### src/rtl/sc_fetch_pkg.sv
// Shared definitions for the single-cycle core fetch path.
package sc_defs;

    localparam int          XLEN     = 32;
    localparam logic [31:0] INST_NOP = 32'h0000_0013;
    localparam logic [31:0] PC_STEP  = 32'd4;

    typedef enum logic {
        RUN  = 1'b0,
        HALT = 1'b1
    } fetch_state_t;

    function automatic logic is_word_aligned(input logic [XLEN-1:0] addr);
        return (addr[1:0] == 2'b00);
    endfunction

endpackage

### src/rtl/sc_fetch_if.sv
// Fetch-to-decode handshake: head entry {pc, inst} with valid/ready.
interface sc_fetch_if;
    import sc_defs::*;

    logic            out_valid;
    logic            out_ready;
    logic [XLEN-1:0] out_pc;
    logic [XLEN-1:0] out_inst;

    modport master (
        output out_valid,
        output out_pc,
        output out_inst,
        input  out_ready
    );

    modport slave (
        input  out_valid,
        input  out_pc,
        input  out_inst,
        output out_ready
    );

endinterface

### src/rtl/sc_fetch_buf.sv
// Circular fetch buffer holding {pc, inst} pairs; flush empties it in one cycle.
module sc_fetch_buf #(
    parameter int DEPTH = 2
) (
    input  logic                     clk,
    input  logic                     clrn,
    input  logic                     push,
    input  logic                     pop,
    input  logic                     flush,
    input  logic [63:0]              wdata,
    output logic [63:0]              rdata,
    output logic [$clog2(DEPTH):0]   count
);

    localparam int AW = $clog2(DEPTH);

    logic [63:0]   r_mem [DEPTH];
    logic [AW-1:0] r_head;
    logic [AW-1:0] r_tail;
    logic [AW:0]   r_count;

    always_ff @(posedge clk or negedge clrn) begin
        if (!clrn) begin
            for (int i = 0; i < DEPTH; i++) begin
                r_mem[i] <= '0;
            end
            r_head  <= '0;
            r_tail  <= '0;
            r_count <= '0;
        end else if (flush) begin
            r_head  <= '0;
            r_tail  <= '0;
            r_count <= '0;
        end else begin
            if (push) begin
                r_mem[r_tail] <= wdata;
                r_tail        <= r_tail + AW'(1);
            end
            if (pop) begin
                r_head <= r_head + AW'(1);
            end
            // Simultaneous push and pop leaves the occupancy untouched, even when full.
            case ({push, pop})
                2'b10:   r_count <= r_count + (AW+1)'(1);
                2'b01:   r_count <= r_count - (AW+1)'(1);
                default: r_count <= r_count;
            endcase
        end
    end

    assign rdata = r_mem[r_head];
    assign count = r_count;

endmodule

### src/rtl/sc_fetch.sv
// Instruction-fetch stage: PC register, redirect handling and fetch buffer control.
//   state | meaning
//   RUN   | fetching sequentially, accepting redirects
//   HALT  | misaligned redirect seen; PC frozen until reset
module sc_fetch
    import sc_defs::*;
#(
    parameter logic [31:0] RESET_PC = 32'h0000_0000,
    parameter int          DEPTH    = 2
) (
    input  logic              clk,
    input  logic              clrn,
    output logic [XLEN-1:0]   imem_a,
    input  logic [XLEN-1:0]   imem_inst,
    input  logic              redirect,
    input  logic [XLEN-1:0]   redirect_pc,
    output logic              misalign,
    sc_fetch_if.master        dec
);

    localparam int CW = $clog2(DEPTH) + 1;

    fetch_state_t    r_state;
    logic [XLEN-1:0] r_pc;
    logic            r_misalign;

    fetch_state_t    w_state_nxt;
    logic [XLEN-1:0] w_pc_nxt;
    logic            w_misalign_nxt;
    logic            w_push;
    logic            w_flush;
    logic            w_pop;
    logic            w_can_push;
    logic [CW-1:0]   w_count;
    logic [63:0]     w_rdata;

    assign dec.out_valid = (w_count != '0);
    assign w_pop         = dec.out_valid & dec.out_ready;
    assign w_can_push    = (r_state == RUN) && ((w_count < CW'(DEPTH)) || w_pop);

    always_ff @(posedge clk or negedge clrn) begin
        if (!clrn) begin
            r_state    <= RUN;
            r_pc       <= RESET_PC;
            r_misalign <= 1'b0;
        end else begin
            r_state    <= w_state_nxt;
            r_pc       <= w_pc_nxt;
            r_misalign <= w_misalign_nxt;
        end
    end

    always_comb begin
        w_state_nxt    = r_state;
        w_pc_nxt       = r_pc;
        w_misalign_nxt = r_misalign;
        w_push         = 1'b0;
        w_flush        = 1'b0;
        case (r_state)
            RUN: begin
                if (redirect) begin
                    // Redirect wins over push and pop; the head is dropped even if accepted.
                    w_flush = 1'b1;
                    if (is_word_aligned(redirect_pc)) begin
                        w_pc_nxt = redirect_pc;
                    end else begin
                        w_pc_nxt       = {redirect_pc[XLEN-1:2], 2'b00};
                        w_misalign_nxt = 1'b1;
                        w_state_nxt    = HALT;
                    end
                end else if (w_can_push) begin
                    w_push   = 1'b1;
                    w_pc_nxt = r_pc + PC_STEP;
                end
            end
            HALT: begin
                w_state_nxt = HALT;
            end
            default: begin
                w_state_nxt = RUN;
            end
        endcase
    end

    sc_fetch_buf #(
        .DEPTH (DEPTH)
    ) u_buf (
        .clk   (clk),
        .clrn  (clrn),
        .push  (w_push),
        .pop   (w_pop),
        .flush (w_flush),
        .wdata ({r_pc, imem_inst}),
        .rdata (w_rdata),
        .count (w_count)
    );

    assign imem_a       = r_pc;
    assign misalign     = r_misalign;
    assign dec.out_pc   = w_rdata[63:32];
    assign dec.out_inst = w_rdata[31:0];

endmodule

### src/flat_wrapper.sv
// flat-port wrapper written by rule: the top's interface ports become plain ports
module sc_fetch_flat import sc_defs::*;
#(
    parameter logic [31:0] RESET_PC = 32'h0000_0000,
    parameter int          DEPTH    = 2
)
  (clk, clrn, imem_a, imem_inst, redirect, redirect_pc, misalign, dec_out_valid, dec_out_pc, dec_out_inst, dec_out_ready);
  sc_fetch_if dec_i ();
  input  logic clk;
  input  logic clrn;
  output logic [XLEN-1:0] imem_a;
  input  logic [XLEN-1:0] imem_inst;
  input  logic redirect;
  input  logic [XLEN-1:0] redirect_pc;
  output logic misalign;
  output wire logic [$bits(dec_i.out_valid)-1:0] dec_out_valid;
  output wire logic [$bits(dec_i.out_pc)-1:0] dec_out_pc;
  output wire logic [$bits(dec_i.out_inst)-1:0] dec_out_inst;
  input wire logic [$bits(dec_i.out_ready)-1:0] dec_out_ready;
  assign dec_out_valid = dec_i.out_valid;
  assign dec_out_pc = dec_i.out_pc;
  assign dec_out_inst = dec_i.out_inst;
  assign dec_i.out_ready = dec_out_ready;
  sc_fetch #(.RESET_PC(RESET_PC), .DEPTH(DEPTH)) u_core (.clk(clk), .clrn(clrn), .imem_a(imem_a), .imem_inst(imem_inst), .redirect(redirect), .redirect_pc(redirect_pc), .misalign(misalign), .dec(dec_i));
endmodule
### config.mk
export PLATFORM = ihp-sg13g2
export DESIGN_NAME = sc_fetch_flat
export DESIGN_NICKNAME = d
export VERILOG_FILES = /design/src/rtl/sc_fetch_pkg.sv /design/src/rtl/sc_fetch_if.sv /design/src/rtl/sc_fetch_buf.sv /design/src/rtl/sc_fetch.sv /design/src/flat_wrapper.sv
export SDC_FILE = /design/constraint.sdc
export NUM_CORES = 1
export LEC_CHECK = 0
export BUFFER_PORTS_ARGS = -buffer_cell sg13g2_buf_1
export CAP_MARGIN = 20
export CORE_MARGIN = 20
export CORE_UTILIZATION = 55
export DETAILED_ROUTE_END_ITERATION = 8
export PLACE_DENSITY = 0.83
export SYNTH_ARGS = -nofsm -noshare
export SYNTH_HDL_FRONTEND = slang
export SYNTH_SLANG_ARGS = --single-unit
### constraint.sdc
create_clock -name clk -period 1.9 [get_ports clk]
set_input_delay 0.285 -clock clk [delete_from_list [all_inputs] [get_ports clk]]
set_output_delay 0.285 -clock clk [all_outputs]
set_load 0.1 [all_outputs]
==> impl_metrics.json, run 1 <==
{
  "internal-power_w": 0.008250,
  "layout-drive-gt1-share_pct": 14.07,
  "finalNonFillerCells": 874,
  "dr.pass1.iters": 4,
  "synth_area_leader_cell": "dfrbpq_1",
  "track_usage_pct": 9.835,
  "syn_avg_cell_area_um2": 22.47,
  "ys.warnings.count": 1,
  "maxSlewViolCount": 0,
  "numPortBuffers": 161,
  "first_iter_violations": 384,
  "p_sw_share_pct": 25.64,
  "synth_cells": 625,
  "layout.nets": 944,
  "synth.most_common_cell": "mux2_1",
  "worstPathRequired_ps": 1620,
  "comb_power_share_pct": 21.5,
  "path_clk_slew_ps": 30,
  "cts_max_level": 5,
  "synth_top_cells_by_count": "mux2_1, dfrbpq_1, o21ai_1, buf_1, nor2_1",
  "n_tap_cell": 0,
  "grt_overflow": 0,
  "grt_max_degree": 17,
  "hold_path_class": "in2reg",
  "place_ws_ps": 118.9,
  "wl_per_cell_um": 33.58,
  "synth_top_area_share_pct": 55.81,
  "wl_mm": 29.35,
  "gp_congestion": 0.5508,
  "setup_viol": 0,
  "hold_viol": 0,
  "power_density_nw_per_um2": 652.1,
  "synth-seq-cells": 160,
  "synth_area_leaders": "dfrbpq_1, mux2_1, o21ai_1",
  "grt_pass1_vias": 6188,
  "setup_ws_ps": 110.2,
  "finalCritPeriodShare_pct": 94.20,
  "cts.sinks": 160,
  "status": "complete, but fails checks",
  "cp.arrival_ps": 1500,
  "cp-start-kind": "register",
  "clk_latency_ps": 370,
  "clock_skew_ps": 4.269,
  "antenna_found_initial": 0,
  "ys_seq_area_share_pct": 55.81,
  "clockPowerShare_pct": 32.3,
  "cap_viol_max_count": 0,
  "top_level_ports": 166,
  "area_growth_pct": 21.15,
  "violations": "max-fanout violations",
  "slew_headroom_pct": 81.80,
  "cts_root_buffer": "buf_8",
  "hpwl_mm": 22.57,
  "antenna_left": 0,
  "max_freq_ghz": 0.5587,
  "numCtsBuffers": 49,
  "die_h_um": 199.8,
  "fp.dieW_um": 199.8,
  "worst-setup-path-type": "reg2out",
  "syn_area_um2": 14050,
  "max-vdd-ir-drop_uv": 8188,
  "crit_path_end_kind": "primary output",
  "vias_per_cell": 6.546,
  "rows": 41,
  "grt_pass1_wl_mm": 44.76,
  "path_max_fanout": 8,
  "coreArea_um2": 24700,
  "n_antenna_cell": 0,
  "fp.dieArea_um2": 39920,
  "cts_setup_buffers": 0,
  "p_leak_nw": 618.8,
  "hold_ws_ps": 95.55,
  "finalSetupTns_ps": 0,
  "start_util_pct": 56.87,
  "vias": 5721,
  "synthFlopType": "dfrbpq_1",
  "grt_setup_unrepaired": "no",
  "post-route-util_pct": 68.90,
  "fin_crit_ps": 1790,
  "cts_buffer_depth": 3,
  "cts_tree": "built",
  "dpl.cell_count": 825,
  "drc_errors": 0,
  "worstMarginPinSlew_ps": 456.3,
  "ys_types": 34,
  "seqPwrFrac_pct": 46.2,
  "p_switching_w": 0.002844,
  "drv_fanout": 1
}
[power by group through the flow]
stage                     clock (W)  sequential [W]  combinational [W]
after floorplan                   0         0.00520            0.00178
after global placement            0         0.00514            0.00236
after detailed placement          0         0.00516            0.00239
after CTS                   0.00362         0.00512            0.00240
after global routing        0.00378         0.00515            0.00248
final                       0.00358         0.00512            0.00239
[worst max-delay path, stage by stage, from the launching register on]
cell	delay, ps
dfrbpq_1	320
buf_1	270
buf_1	160
mux2_1	170
buf_2	200
[placed cells by master, fill, tap and decap left out, types with 5 or more instances in the layout]
cell / instances
buf_1: 188
buf_2: 46
buf_8: 36
nand3_1: 12
a21oi_1: 13
a221oi_1: 13
inv_1: 13
dfrbpq_1: 160
buf_4: 16
o21ai_1: 32
nand2_1: 17
nand2b_1: 15
mux2_1: 189
a22oi_1: 10
nor3_1: 8
nor2_1: 26
nand4_1: 13
or2_1: 5
buf_16: 16
or4_1: 5
[flip-flops by register name, summed over array words and instances, names as in the netlist]
register,flops
u_core.imem_a,30
u_core.r_state,1
u_core.u_buf.r_mem,124
u_core.u_buf.r_tail,1
u_core.u_buf.count,2
u_core.u_buf.r_head,1
u_core.misalign,1
[cells by family (layout without fill, tap and decap cells)]
| family | count (synthesis) | count (layout) | synth area share (%) |
|---|---|---|---|
| other | 1 | 4 | 0.05167 |
| AO/OA/AOI/OAI | 72 | 72 | 5.384 |
| multiplexers | 189 | 189 | 24.42 |
| flip-flops | 160 | 160 | 55.81 |
| XOR/XNOR | 6 | 6 | 0.6201 |
| buffers and inverters | 70 | 316 | 5.116 |
| AND/OR/NAND/NOR | 127 | 127 | 8.604 |
[through the flow]
step	area [um2]	power, W
final	17020	0.01110
after global routing	17020	0.01141
after CTS	17010	0.01114
after detailed placement	15510	0.007548
after global placement	15510	0.007504
after floorplan	14070	0.006980
[repair_timing]
action                                  4_1_cts  5_1_grt
endpoints found under the setup margin        0        2
endpoints found under the hold margin         0        0
resized for setup                             0        1
hold buffers                                  0        0
[final timing paths]
check,from,endpoint,slack (ps),depth (start not counted)
worst min-delay path,redirect_pc[13],u_core.imem_a[13],100,3
worst max-delay path,u_core.u_buf.r_head,dec_out_inst[9],110,4
worst min register to register,u_core.misalign,u_core.misalign,300,1
worst max register to register,u_core.u_buf.count[1],u_core.u_buf.r_mem[108],260,6
max in group asynchronous,clrn,u_core.u_buf.r_mem[22],980,4
min in group asynchronous,clrn,u_core.misalign,300,1
[area by class of cell]
cell class,instances,area [um2]
clock buffers,49,1504
fillers,1063,7682
inverters,14,78.02
multi-input cells,394,5481
flip-flops and latches,160,7838
tie cells,4,29.03
repair buffers,253,2085
[layer usage]
layer	track usage, %	wire length, um	vias to the layer above	part of all wire (%)
Metal1	-	-	2865	-
Metal3	15.77	13380	176	46
Metal2	24.31	14730	2676	50
Metal5	0	5	-	0.017
Metal4	0.2015	1230	4	4.2
No activity file was read; power rests on OpenSTA's default activity.
==> inputs of run 2 (changes only) <==
--- a/config.mk
+++ b/config.mk
@@ -8,9 +8,10 @@
 export BUFFER_PORTS_ARGS = -buffer_cell sg13g2_buf_1
 export CAP_MARGIN = 20
 export CORE_MARGIN = 20
-export CORE_UTILIZATION = 55
+export CORE_UTILIZATION = 56
 export DETAILED_ROUTE_END_ITERATION = 8
 export PLACE_DENSITY = 0.83
 export SYNTH_ARGS = -nofsm -noshare
 export SYNTH_HDL_FRONTEND = slang
+export SYNTH_HIERARCHICAL = 1
 export SYNTH_SLANG_ARGS = --single-unit
==> impl_metrics.json, run 2 <==
{
  "wl_metal3_mm": 13.46,
  "ys_types": 34,
  "layout.nets": 961,
  "rrSetupSlack_ps": 320,
  "path_max_fanout": 8,
  "p_total_w": 0.01239,
  "largest_register_ffs": 128,
  "reg2reg_to": "u_core/imem_a[12]",
  "topRoutingLayerUsed": "Metal5",
  "n_tap_cell": 0,
  "grt_setup_unrepaired": "no",
  "clk_latency_ps": 370,
  "critPathBufInv": 4,
  "post-route-cell-area_um2": 17270,
  "synth_cells": 616,
  "hold_ws_ps": 110.2,
  "numCtsBuffers": 49,
  "vias": 5853,
  "synth-seq-cells": 164,
  "grt_pass1_vias": 6303,
  "cts_root_buffer": "buf_8",
  "cts_buffer_depth": 3,
  "max_freq_ghz": 0.5851,
  "metal4_length_um": 924,
  "setup_viol": 0,
  "worst_path_max_delay_cell": "dfrbpq_2",
  "ys.warnings.count": 5,
  "worst-setup-path-type": "reg2out",
  "drv_fanout": 1,
  "coreArea_um2": 24850,
  "synth.most_common_cell": "mux2_1",
  "crit_path_end_kind": "primary output",
  "cp_slowest_stage_delay_ps": 270,
  "n_antenna_cell": 0,
  "cts.sinks": 164,
  "worstPathRequired_ps": 1620,
  "cp_cell_sequence": "buf_8 -> buf_4 -> buf_2 -> mux2_1 -> buf_2",
  "cp.arrival_ps": 1420,
  "hp-start": "redirect_pc[19]",
  "rows": 41,
  "die_h_um": 200.8,
  "synth_top_area_share_pct": 55.52,
  "fp.dieW_um": 200.8,
  "crit_path_frequent_cell": "buf_2",
  "area_growth_pct": 19.33,
  "worstRegToRegCells": 7,
  "gp_congestion": 0.5482,
  "hold_viol": 0,
  "antenna_left": 0,
  "wl_per_cell_um": 33.29,
  "top_level_ports": 166,
  "dr.pass1.iters": 5,
  "ctsResizeCount": 0,
  "finalCritPeriodShare_pct": 89.96,
  "hold_path_depth": 3,
  "max-vdd-ir-drop_uv": 6666,
  "layout-drive-gt1-share_pct": 11.96,
  "worstMarginPinSlew_ps": 467.0,
  "mostFrequentLayoutCells": "buf_1, mux2_1, dfrbpq_1",
  "top_register": "u_core/u_buf/r_mem",
  "maxSlewViolCount": 0,
  "first_iter_violations": 300,
  "status": "complete, but fails checks",
  "ys_seq_area_share_pct": 55.52,
  "cts_max_level": 5,
  "cap_viol_max_count": 0,
  "syn_avg_cell_area_um2": 23.49,
  "start_util_pct": 58.24,
  "cp-start-kind": "register",
  "vias_per_cell": 6.540,
  "r2r_start": "u_core/imem_a[3]",
  "path_delay_family": "buffers and inverters",
  "synth_area_leaders": "dfrbpq_1, mux2_1, buf_16",
  "p_leak_nw": 616.9,
  "grt_max_degree": 17,
  "power_density_nw_per_um2": 717.3,
  "fp.dieArea_um2": 40300,
  "hold_buffers": 0,
  "finalSetupTns_ps": 0,
  "violations": "max-fanout violations",
  "slew_headroom_pct": 81.38,
  "cts_setup_buffers": 0,
  "grt_overflow": 0,
  "numPortBuffers": 163,
  "track_usage_pct": 9.895,
  "antenna_found_initial": 0,
  "path_clk_slew_ps": 30,
  "synth_top_cells_by_count": "mux2_1, dfrbpq_1, o21ai_1, nor2_1, nand2_1",
  "drc_errors": 0,
  "holdPathEnd": "u_core/imem_a[19]",
  "final_common_cell": "buf_1",
  "grt_pass1_wl_mm": 45.30,
  "hpwl_mm": 22.89,
  "synthFlopType": "dfrbpq_1",
  "fin_crit_ps": 1709,
  "wl_mm": 29.80,
  "syn_area_um2": 14470,
  "cts_tree": "built",
  "placed_cell_area_um2": 15730,
  "synth_area_leader_cell": "dfrbpq_1",
  "hold_path_class": "in2reg",
  "clock_skew_ps": 7.063,
  "metal2_length_mm": 15.39
}
==> run 2: changes by cell type after synthesis, moves of 5 or more <==
cell and change:
inv_1 +5, a221oi_1 -9, o21ai_1 +5, buf_2 -7, a21oi_1 +5, buf_16 +13, buf_1 -11, buf_8 -8
nor4_1 +7
==> run 2: kinds of logic after synthesis <==
| group | count (synthesis) | share of synthesized area, % |
|---|---|---|
| AOI/OAI and AO/OA | 78 | 5.350 |
| xor gates and xnor gates | 6 | 0.6018 |
| buffers and inverters | 58 | 6.582 |
| DFF | 164 | 55.52 |
| muxes | 195 | 24.50 |
| other | 1 | 0.05015 |
| and+or+nand+nor | 114 | 7.397 |
==> run 2: worst max-delay path by stage <==
stage	slack [ps]	startpoint	endpoint	depth (start not counted)
2_1_floorplan	210	u_core/imem_a[10]	u_core/imem_a[28]	6
3_3_place_gp	390	dec_out_ready	u_core/u_buf/r_mem[65]	8
3_5_place_dp	320	dec_out_ready	u_core/u_buf/r_mem[125]	8
4_1_cts	40	u_core/u_buf/r_head	dec_out_pc[11]	4
5_1_grt	110	u_core/u_buf/r_head	dec_out_inst[12]	4
6_report	190	u_core/u_buf/r_head	dec_out_pc[2]	5
==> run 2: layout make-up <==
cell class	count	area [um2]
clock buffers	49	1504
clock inverters	4	21.77
fillers	1041	7577
inverters	18	97.98
multi-input cells	393	5478
flip-flops and latches	164	8036
tie cells	6	43.55
repair buffers	261	2088
==> run 2: power by group <==
part | internal, W | switching (W)
Sequential | 0.00529 | 0.000260
Clock | 0.00250 | 0.00115
Combinational | 0.000946 | 0.00224
Total | 0.00874 | 0.00365
==> run 2: worst min-delay path: cells and delay by family <==
kind	cells	cell delay (ps)
buffers and inverters	1	60
AND/OR/NAND/NOR	2	100
==> run 2: per-stage QoR <==
step | cells | utilization (%) | worst slack, ps
6_report | 895 | 69.50 | 190.8
4_1_cts | 895 | 69.46 | 40.24
5_1_grt | 895 | 69.50 | 114.2
3_5_place_dp | 842 | 63.32 | 322.0
3_3_place_gp | 842 | 63.32 | 390.8
2_1_floorplan | 621 | - | 206.5
==> run 2: layer usage <==
| metal | vias to the layer above | track usage, % |
|---|---|---|
| Metal4 | 2 | 0.2105 |
| Metal1 | 2911 | - |
| Metal2 | 2770 | 24.57 |
| Metal5 | - | 0 |
| Metal3 | 170 | 15.75 |
==> inputs of run 3 (changes only) <==
--- a/config.mk
+++ b/config.mk
@@ -5,7 +5,7 @@
 export SDC_FILE = /design/constraint.sdc
 export NUM_CORES = 1
 export LEC_CHECK = 0
-export BUFFER_PORTS_ARGS = -buffer_cell sg13g2_buf_1
+export BUFFER_PORTS_ARGS = -buffer_cell sg13g2_buf_2
 export CAP_MARGIN = 20
 export CORE_MARGIN = 20
 export CORE_UTILIZATION = 56
==> impl_metrics.json, run 3 (synthesis results as in run 2) <==
{
  "drc_errors": 0,
  "path_delay_family": "buffers and inverters",
  "max_freq_ghz": 0.5573,
  "hold_viol": 0,
  "post-route-util_pct": 69.98,
  "hpwl_mm": 22.74,
  "crit_path_end_kind": "primary output",
  "grt_pass1_vias": 6252,
  "layout-drive-gt1-share_pct": 26.80,
  "clk_latency_ps": 380,
  "cp_cell_sequence": "buf_8 -> buf_1 -> mux2_1 -> buf_2",
  "antenna_left": 0,
  "grt_max_degree": 17,
  "area_growth_pct": 20.15,
  "cp.arrival_ps": 1510,
  "fp.dieW_um": 200.8,
  "finalSetupTns_ps": 0,
  "wl_per_cell_um": 33.67,
  "status": "complete, but fails checks",
  "grt_setup_unrepaired": "no",
  "cp_slowest_stage_delay_ps": 330,
  "cts_root_buffer": "buf_8",
  "wl_mm": 29.90,
  "hold_path_class": "in2reg",
  "fp.dieArea_um2": 40300,
  "top_level_ports": 166,
  "start_util_pct": 58.24,
  "worstMarginPinSlew_ps": 429.1,
  "antenna_found_initial": 0,
  "max-vdd-ir-drop_uv": 13020,
  "rows": 41,
  "track_usage_pct": 9.912,
  "grt_pass1_wl_mm": 45.34,
  "die_h_um": 200.8,
  "coreArea_um2": 24850,
  "critPathBufInv": 3,
  "power_density_nw_per_um2": 714.1,
  "top_register": "u_core/u_buf/r_mem",
  "p_total_w": 0.01242,
  "cts_max_level": 5,
  "slew_headroom_pct": 82.89,
  "maxSlewViolCount": 0,
  "largest_register_ffs": 128,
  "vias_per_cell": 6.527,
  "cp-start-kind": "register",
  "layout.nets": 954,
  "path_max_fanout": 8,
  "dr.pass1.iters": 4,
  "numCtsBuffers": 49,
  "cts.sinks": 164,
  "cap_viol_max_count": 0,
  "finalCritPeriodShare_pct": 94.44,
  "fin_crit_ps": 1794,
  "hold_buffers": 0,
  "setup_viol": 0,
  "path_clk_slew_ps": 30,
  "num-fill-cells": 1069,
  "drv_fanout": 1,
  "cts_tree": "built",
  "violations": "max-fanout violations",
  "worstPathRequired_ps": 1620,
  "ctsResizeCount": 0,
  "first_iter_violations": 312,
  "cts_buffer_depth": 3,
  "gp_congestion": 0.5510,
  "mostFrequentLayoutCells": "mux2_1, buf_2, dfrbpq_1",
  "numPortBuffers": 163,
  "n_tap_cell": 0,
  "grt_overflow": 0,
  "n_antenna_cell": 0,
  "worst-setup-path-type": "reg2out",
  "final_common_cell": "mux2_1",
  "vias": 5796,
  "clock_skew_ps": 13.92,
  "cts_setup_buffers": 0,
  "p_leak_nw": 607.7,
  "worst_path_max_delay_cell": "dfrbpq_1"
}
==> run 3: worst reg2reg max path: cells and delay by family (launching register included) <==
kind | cells | stage delay (ps)
flops | 1 | 280
buf+inv | 2 | 320
simple gates | 5 | 940
==> run 3: report_power, final <==
| part | switching (W) | internal [W] | total (W) |
|---|---|---|---|
| clock | 0.00114 | 0.00250 | 0.00364 |
| combinational | 0.00224 | 0.000984 | 0.00322 |
| sequential | 0.000263 | 0.00529 | 0.00555 |
==> run 3: path summary, 6_finish.rpt <==
path                                      from                endpoint  slack (ps)  cells past startpoint
max in group asynchronous                 clrn  u_core/u_buf/r_mem[37]        1160                      3
setup reg to reg              u_core/imem_a[4]       u_core/imem_a[19]         250                      7
min in group asynchronous                 clrn  u_core/u_buf/r_mem[49]         280                      2
hold reg to reg                u_core/misalign         u_core/misalign         310                      1
setup / recovery           u_core/u_buf/r_head        dec_out_inst[12]         110                      4
hold / removal                 redirect_pc[19]       u_core/imem_a[19]         100                      3
==> run 3: layer usage <==
metal / track usage [%] / wire length, um / vias up
Metal1: - / - / 2897
Metal2: 24.54 / 15480 / 2746
Metal3: 15.80 / 13480 / 151
Metal4: 0.2548 / 932 / 2
Metal5: 0 / 8 / -
==> run 3: cell type report <==
class	instances	area, um2	share of cell area, %
Sequential cell	164	8034	46.21
Multi-Input combinational cell	393	5478	31.50
Timing Repair Buffer	254	2208	12.70
Clock buffer	49	1504	8.651
Inverter	18	97.98	0.5635
Tie cell	6	43.55	0.2504
Clock inverter	4	21.77	0.1252
==> run 3: stage by stage <==
step	instances	instance area (um2)	setup slack, ps	hold WS, ps
final	888	17390	105.6	100.1
after detailed placement	835	15860	344.3	301.4
after global placement	835	15860	370.9	272.4
after CTS	888	17390	60.04	76.87
after global routing	888	17390	5.624	74.94
after floorplan	621	14510	206.5	298.6
